`src/rtl/video_alpha_feeder.sv`:
```
// Joins a source and a destination pixel stream into one registered pair for the alpha mixer,
// tagging the last pixel of each line. Define VIDEO_PER_PIXEL_ALPHA_EN to take the rate from a_data[31:24].
module video_alpha_feeder #(
    parameter int LINE_BITS = 10
) (
    input  logic                 clk,
    input  logic                 reset,
    input  logic [31:0]          a_data,
    input  logic                 a_valid,
    output logic                 a_ready,
    input  logic [31:0]          b_data,
    input  logic                 b_valid,
    output logic                 b_ready,
    input  logic [7:0]           global_rate,
    input  logic [LINE_BITS-1:0] line_len,
    output logic [31:0]          mix_a,
    output logic [31:0]          mix_b,
    output logic [7:0]           mix_rate,
    output logic                 mix_valid,
    input  logic                 mix_ready,
    output logic                 mix_eol
);

    logic                 stage_free;
    logic                 xfer;
    logic [LINE_BITS-1:0] pix_cnt;
    logic [LINE_BITS-1:0] last_idx;
    logic                 at_last;
    logic [7:0]           rate_sel;

    assign stage_free = !mix_valid || mix_ready;
    assign xfer       = !reset && a_valid && b_valid && stage_free;

    // Both streams see the same ready so neither can be consumed without the other.
    assign a_ready = xfer;
    assign b_ready = xfer;

    // line_len==0 wraps to all-ones, giving a full 2^LINE_BITS line; >= also covers
    // a line_len shrunk below the current position mid-line.
    assign last_idx = line_len - LINE_BITS'(1);
    assign at_last  = (pix_cnt >= last_idx);

`ifdef VIDEO_PER_PIXEL_ALPHA_EN
    assign rate_sel = a_data[31:24];
`else
    assign rate_sel = global_rate;
`endif

    always_ff @(posedge clk) begin
        // NOTE: sequential state uses non-blocking assignments so every register samples pre-edge values.
        if (reset) begin
            // NOTE: the data registers are reset too, so the mixer never sees stale pixels after reset.
            mix_a     <= '0;
            mix_b     <= '0;
            mix_rate  <= '0;
            mix_valid <= 1'b0;
            mix_eol   <= 1'b0;
            pix_cnt   <= '0;
        end else if (xfer) begin
            mix_a     <= a_data;
            mix_b     <= b_data;
            mix_rate  <= rate_sel;
            mix_valid <= 1'b1;
            mix_eol   <= at_last;
            pix_cnt   <= at_last ? '0 : pix_cnt + LINE_BITS'(1);
        end else if (mix_ready) begin
            mix_valid <= 1'b0;
        end
    end

endmodule

```
`config.mk`:
```
export PLATFORM = asap7
export DESIGN_NAME = video_alpha_feeder
export DESIGN_NICKNAME = d
export VERILOG_FILES = /design/src/rtl/video_alpha_feeder.sv
export SDC_FILE = /design/constraint.sdc
export NUM_CORES = 1
export LEC_CHECK = 0
export BUFFER_PORTS_ARGS = -buffer_cell BUFx2_ASAP7_75t_R
export CORE_ASPECT_RATIO = 0.8
export CORE_MARGIN = 1.2
export CORE_UTILIZATION = 45
export CORNER = BC
export DETAILED_ROUTE_END_ITERATION = 10
export GPL_TIMING_DRIVEN = 0
export PLACE_DENSITY = 0.78
export SYNTH_ARGS = -nofsm -noshare
export SYNTH_HDL_FRONTEND = slang
export SYNTH_SLANG_ARGS = --single-unit
```
`constraint.sdc`:
```
# times in ps, capacitances in fF
create_clock -name clk -period 240 [get_ports clk]
set_input_delay 12 -clock clk [delete_from_list [all_inputs] [get_ports clk]]
set_output_delay 12 -clock clk [all_outputs]
set_load 2 [all_outputs]
```
==> results by group, run 1 <==
CTS
  • Clk sinks: between 80 and 90
  • Clock Path Buffers: 2
  • Cts bufs inserted: 9
  • Clock-pin slew on the worst setup and hold paths: 20 ps
  • Clock latency on the worst-skew pair: between 40 and 50 ps
  • Resized cells post-CTS: 0
  • CTS tree: done
  • CTS H-tree depth: 3
  • Clk Tree Root Cell: BUFx4

Drt
  • WL M3: approximately 760 um
  • DR pass1 iterations: 4
  • DRC errors left: 0
  • Vias per cell: about 6
  • 1st-iter DRT viols: between 70 and 80
  • Wire per inst: approximately 1.7 um
  • WL M2: roughly 530 um
  • Total Wirelength: 1550 um
  • DR vias: 5412
  • WL M4: 174 um
  • Post-route ant nets: 0

Worst setup path
  • Slowest cell on the critical path: DFFHQNx1
  • Crit. Startpoint: mix_valid
  • Startpoint types: flip-flop
  • Critical Path AT: 276 ps
  • Worst Setup End Kind: flip-flop
  • CP dominant cell by count: OR3x2
  • Max FO, Critical Path: 6
  • Crit path required time: 280 ps
  • Max incr delay on CP: between 40 and 50 ps
  • Crit Path Class: reg -> reg
  • Worst path cell trace: NOR2x1, OR3x2, OR4x2, OR3x2, OR5x1, XOR2x2, AND3x2
  • Worst R2R Start: mix_valid

Global routing
  • Global-route wire length before repair: between 2000 and 2500 um
  • Total congestion overflow: 0
  • Gr usage total: 9.84%
  • Largest net degree at the start of global routing: 21
  • Vias in the first global route: 4897

Synthesis
  • Mapped cell area: about 53 um2
  • Top cell type's share of synthesized area: 46.1%
  • Syn Nets: approximately 500
  • Syn avg cell area: 0.127 um2
  • Area leader, netlist: DFFHQNx1
  • Register area share after synthesis: 46.1%
  • Mapped Cells: 417
  • Synth top area cells: DFFHQNx1, OA21x2, AO21x1
  • Register bit total from synthesis: 84
  • Distinct cells, synth: 34
  • Yosys warns: 1

Floorplan
  • Die W: about 15 um
  • Row count: 35
  • DIE AREA: around 180 um2
  • Chip Height: 12.1 um
  • Core Region: 114 um2
  • Initial core utilization: 46.5%
  • IO Count: ~160

STA
  • Setup TNS: 0 ps
  • Max-slew headroom: about four fifths
  • Fin. max-slew vios: 0
  • Minimum clock period: approximately 240 ps
  • F_max: 4230 MHz
  • Final period util: 98.5%
  • Skew final: 3.28 ps
  • Final setup viols: 0
  • Hold Fails Final Rpt: 0
  • Slew @ Worst Pin: just over 60 ps

Layout
  • Fill cells: 490
  • Final nets: 901
  • Non-Filler Instances: 889
  • Syn-to-layout area delta: 61.6%
  • N_diodes: 0
  • Layout cell share with drive strength beyond 1: 65.7%

Power and ir drop
  • Leak pwr: about 54 nW
  • Pwr per Cell Area: 15900 nW/um2
  • Peak VDD IR: 5.46 mV

Hold path
  • Min-Delay Path Class: in -> reg
  • Worst Min Path Start: a_data[17]

Place
  • Final RePlAce weighted congestion: around 0.56
  • DP HPWL: between 900 and 1000 um
  • Dpl cells: ~650
  • IO Port Bufs: about 160

Run
  • Max Cap Viol: 0

Outcome
  • Status: completed
worst paths after layout:
kind | endpoint | slack [ps] | cells past startpoint
hold / removal | mix_a[17] | 2 | 4
hold reg to reg | mix_eol | 49 | 2
setup reg to reg | pix_cnt[9] | 4 | 7
setup / recovery | pix_cnt[9] | 4 | 7
routing by layer:
layer  part of all wire [%]  global-route usage, %  vias up
M1                        -                      -     2166
M2                       34                   20.2     2765
M3                       49                   19.4      383
M4                       11                   4.41       98
M5                      6.0                   4.16        0
M6                        0                      0        0
M7                        0                      0        -
cells in the final DEF (no fill, tap or decap), types with 2 or more instances in the layout:
master,count
BUFx24,2
OA211x2,2
AOI221x1,3
NAND2x1,6
OR2x2,2
AO21x1,75
DFFHQNx1,84
OR4x1,3
AOI21x1,2
AOI22x1,2
BUFx4f,2
OR4x2,2
OR3x1,6
AND2x2,2
OR3x2,4
AND3x2,3
OA21x2,74
INVx1,84
OR3x4,2
BUFx3,5
XNOR2x2,4
OAI21x1,8
XOR2x2,5
AND4x2,6
MAJx2,2
BUFx4,9
NOR2x1,2
BUFx2,405
repair_timing:
action,in CTS,in global routing
setup buffers,3,2
endpoints found under the hold margin,75,29
pin swaps,1,1
hold buffers,136,85
setup endpoints to repair,2,1
metrics by stage:
step | utilization (%) | total power, mW | cell area (um2) | hold WS (ps) | worst slack, ps
final | 75.1 | 1.36 | 85.9 | 2.08 | 3.59
after CTS | 69.5 | 1.32 | 79.5 | -24.6 | 2.40
after detailed placement | 58.5 | 0.859 | 66.9 | 27.0 | -10.4
after global routing | 75.1 | 1.39 | 85.9 | 0.0789 | -0.453
after floorplan | - | 0.766 | 53.1 | 6.73 | 0.101
after global placement | 58.5 | 0.856 | 66.9 | 26.7 | -9.37
registers in the layout, indices dropped and copies added, names as in the netlist:
| signal | flops |
|---|---|
| pix_cnt | 10 |
| mix_rate | 8 |
| mix_a | 32 |
| mix_b | 32 |
| mix_eol | 1 |
| mix_valid | 1 |
report_power, final:
group | internal [mW] | total [mW] | switching (mW) | leakage, nW
logic | 0.208 | 0.352 | 0.144 | 38.3
clock network | 0.219 | 0.422 | 0.203 | 1.96
registers | 0.574 | 0.587 | 0.0122 | 13.6
total | 1.00 | 1.36 | 0.359 | 53.8
worst max-delay path: cells and delay by family (launching register included):
family	cells	cell delay, ps
XOR/XNOR	1	26
flip-flops	1	43
AND/OR/NAND/NOR	6	158
synth_stat cells (all sizes together):
master / number
AO22: 1
AOI221: 3
OR3: 12
NOR3: 1
OA211: 2
INV: 85
AND3: 4
XOR2: 5
AO221: 1
XNOR2: 4
NAND3: 1
AND4: 6
OA21: 74
AND2: 2
OR2: 2
OAI21: 8
NOR2: 2
BUF: 26
OR4: 5
OR5: 2
AOI22: 2
MAJ: 2
AOI21: 2
DFFHQN: 84
AO21: 75
NAND2: 6
kinds of logic after synthesis:
family	Yosys count	synth area share [%]
adder cells (fa/ha/maj)	2	0.494
AO/OA/AOI/OAI	168	31.4
XOR/XNOR	9	2.72
buffers and inverters	111	10.9
flip-flops	84	46.1
AND/OR/NAND/NOR	43	8.37
final cells by class:
cell class / instances / area (um2) / share of cell area, %
plain buffers: 25 / 1.98 / 2.31
inverters: 85 / 3.73 / 4.35
multi-input cells: 222 / 22.8 / 26.6
clock buffers: 12 / 1.87 / 2.17
clock inverters: 4 / 0.612 / 0.713
repair buffers: 387 / 28.3 / 32.9
well taps: 70 / 2.04 / 2.38
flip-flops and latches: 84 / 24.5 / 28.5
Note: power is estimated with default switching activity, not from simulation.
==> run 2: changes to the inputs <==
--- a/config.mk
+++ b/config.mk
@@ -10,8 +10,11 @@
 export CORE_MARGIN = 1.2
 export CORE_UTILIZATION = 45
 export CORNER = BC
+export CTS_CLUSTER_DIAMETER = 8
 export DETAILED_ROUTE_END_ITERATION = 10
+export GPL_ROUTABILITY_DRIVEN = 0
 export GPL_TIMING_DRIVEN = 0
+export MAX_ROUTING_LAYER = M5
 export PLACE_DENSITY = 0.78
 export SYNTH_ARGS = -nofsm -noshare
 export SYNTH_HDL_FRONTEND = slang
==> run 2 against run 1 <==
  * Worst setup slack got worse by 0.072 ps
  * Hold slack improved by 0.074 ps
  * Utilization unchanged
  * Clock power barely moved
  * Global-route usage is 3.0 points higher
  * Critical path depth stayed put
  * Sequential cell count is the same
  * Die area stayed put
  * Combinational power about the same
  * Via count fell by 0.72%
  * First-iteration DRC count decreased by 18%
  * Sequential power about the same
  * Largest cell class unchanged
==> results by group, run 2 (same netlist as run 1, synthesis figures left out) <==
CTS
  • Resized cells post-CTS: 0
  • CTS tree: done
  • Clk Tree Root Cell: BUFx4
  • Clock Path Buffers: 2
  • CTS H-tree depth: 3
  • Clock-pin slew on the worst setup and hold paths: about 20 ps
  • Clock latency on the worst-skew pair: between 40 and 50 ps
  • Clk sinks: 84
  • Cts bufs inserted: 9

Floorplan
  • Die W: approximately 15 um
  • Core Region: 114 um2
  • IO Count: ~160
  • Initial core utilization: 46.5%
  • DIE AREA: 176 um2
  • Row count: 35
  • Chip Height: ~12 um

Layout
  • Final nets: roughly 900
  • Most common cell after layout, fill and taps aside: BUFx2
  • N_diodes: 0
  • Biggest registers after layout: mix_a: 32 flops, mix_b: 32 flops, pix_cnt: 10 flops
  • Non-Filler Instances: around 900
  • Layout cell share with drive strength beyond 1: between 60 and 70%
  • Most frequent cells in the layout: BUFx2, INVx1, DFFHQNx1, AO21x1, OA21x2
  • Syn-to-layout area delta: 61.6%

Power and ir drop
  • Seq pwr share: between 40% and 50%
  • Leak pwr: ~54 nW
  • Switch Pwr: roughly 0.36 mW
  • Sw Ratio: 26.4%
  • Pwr per Cell Area: about 16000 nW/um2
  • Peak VDD IR: about 5.5 mV
  • Power Total: ~1.4 mW
  • Cell-internal power: ~1.0 mW
  • Clock network fraction of total power: roughly 31%
  • Gate power share: roughly 26%

Drt
  • DR pass1 iterations: 3
  • WL M3: 753 um
  • WL M4: 144 um
  • Vias per cell: 6.04
  • WL M2: 563 um
  • Total Wirelength: 1550 um
  • Post-route ant nets: 0
  • 1st-iter DRT viols: between 60 and 70
  • DR vias: 5373
  • Max layer used: M5
  • DRC errors left: 0
  • Wire per inst: approximately 1.7 um

STA
  • Hold Fails Final Rpt: 0
  • Max-slew headroom: about four fifths
  • Slew @ Worst Pin: ~60 ps
  • Final setup viols: 0
  • Fin. max-slew vios: 0
  • F_max: roughly 4200 MHz
  • Final period util: a little over nine tenths
  • Skew final: about 3.2 ps
  • Minimum clock period: 236 ps
  • Setup TNS: 0 ps

Global routing
  • Total congestion overflow: 0
  • Largest net degree at the start of global routing: 21
  • Global-route wire length before repair: between 2000 and 2500 um
  • Gr usage total: 12.8%
  • Vias in the first global route: roughly 4.9k

Hold path
  • Worst Min Path Start: a_data[17]
  • WHS Endpoint: mix_a[17]
  • Min-Delay Path Class: in -> reg
  • Worst hold stages: 4

Worst setup path
  • Crit. Startpoint: mix_valid
  • Worst R2R Start: mix_valid
  • Max FO, Critical Path: 6
  • Worst Setup End Kind: flip-flop
  • Crit Path Class: reg -> reg
  • Max incr delay on CP: 43 ps
  • R2r setup slk: approximately 3.5 ps
  • Worst reg2reg endpoint: pix_cnt[9]
  • Worst R2R Path Depth: 7
  • Crit path required time: 280 ps
  • Startpoint types: flip-flop
  • Critical Path AT: 277 ps
  • CP dominant cell by count: OR3x2
  • Slowest cell on the critical path: DFFHQNx1
  • Worst path cell trace: NOR2x1, OR3x2, OR4x2, OR3x2, OR5x1, XOR2x2, AND3x2

Outcome
  • Status: completed

Place
  • DP HPWL: about 950 um
  • IO Port Bufs: 161
  • Dpl cells: around 650

Run
  • Max Cap Viol: 0
-- run 2: how the worst max path moves through the flow --
stage | end | slack [ps] | cells after the start
2_1_floorplan | pix_cnt[9] | 0.1 | 7
3_3_place_gp | pix_cnt[9] | -9 | 7
3_5_place_dp | pix_cnt[9] | -10 | 7
4_1_cts | pix_cnt[9] | 2 | 7
5_1_grt | pix_cnt[9] | -0.5 | 7
6_report | pix_cnt[9] | 4 | 7
-- run 2: metal layers --
metal	up-vias	track usage (%)
M2	2760	20.8
M5	0	4.25
M1	2166	-
M4	99	4.00
M6	0	-
M7	-	-
M3	348	19.2
-- run 2: timing repair --
item / in CTS / in global routing
pin swaps: 1 / 1
hold endpoints to repair: 75 / 29
setup buffers: 3 / 2
hold buffers: 136 / 85
endpoints found under the setup margin: 2 / 1
-- run 2: through the flow --
| stage | hold slack [ps] | utilization (%) | worst slack (ps) | cell area, um2 |
|---|---|---|---|---|
| 3_5_place_dp | 27.0 | 58.5 | -10.5 | 66.9 |
| 2_1_floorplan | 6.73 | - | 0.101 | 53.1 |
| 6_report | 2.16 | 75.1 | 3.51 | 85.9 |
| 5_1_grt | 0.0909 | 75.1 | -0.451 | 85.9 |
| 3_3_place_gp | 26.7 | 58.5 | -9.42 | 66.9 |
| 4_1_cts | -24.6 | 69.5 | 2.35 | 79.5 |
-- run 2: layout make-up --
type | count | area, um2
Buffer | 25 | 1.98
Clock buffer | 12 | 1.87
Clock inverter | 4 | 0.612
Fill cell | 490 | 28.4
Inverter | 85 | 3.73
Multi-Input combinational cell | 222 | 22.8
Sequential cell | 84 | 24.5
Tap cell | 70 | 2.04
Timing Repair Buffer | 387 | 28.3
-- run 2: critical path, delay by kind of cell (launching register included) --
kind / cells / cell delay [ps]
XOR/XNOR: 1 / 26
flip-flops: 1 / 43
AND/OR/NAND/NOR: 6 / 158
-- run 2: power groups by stage --
stage	Clock [mW]	Sequential (mW)	Combinational [mW]
after floorplan	0	0.605	0.161
after global placement	0	0.606	0.250
after detailed placement	0	0.606	0.252
after CTS	0.426	0.586	0.311
after global routing	0.438	0.588	0.367
final	0.422	0.587	0.352
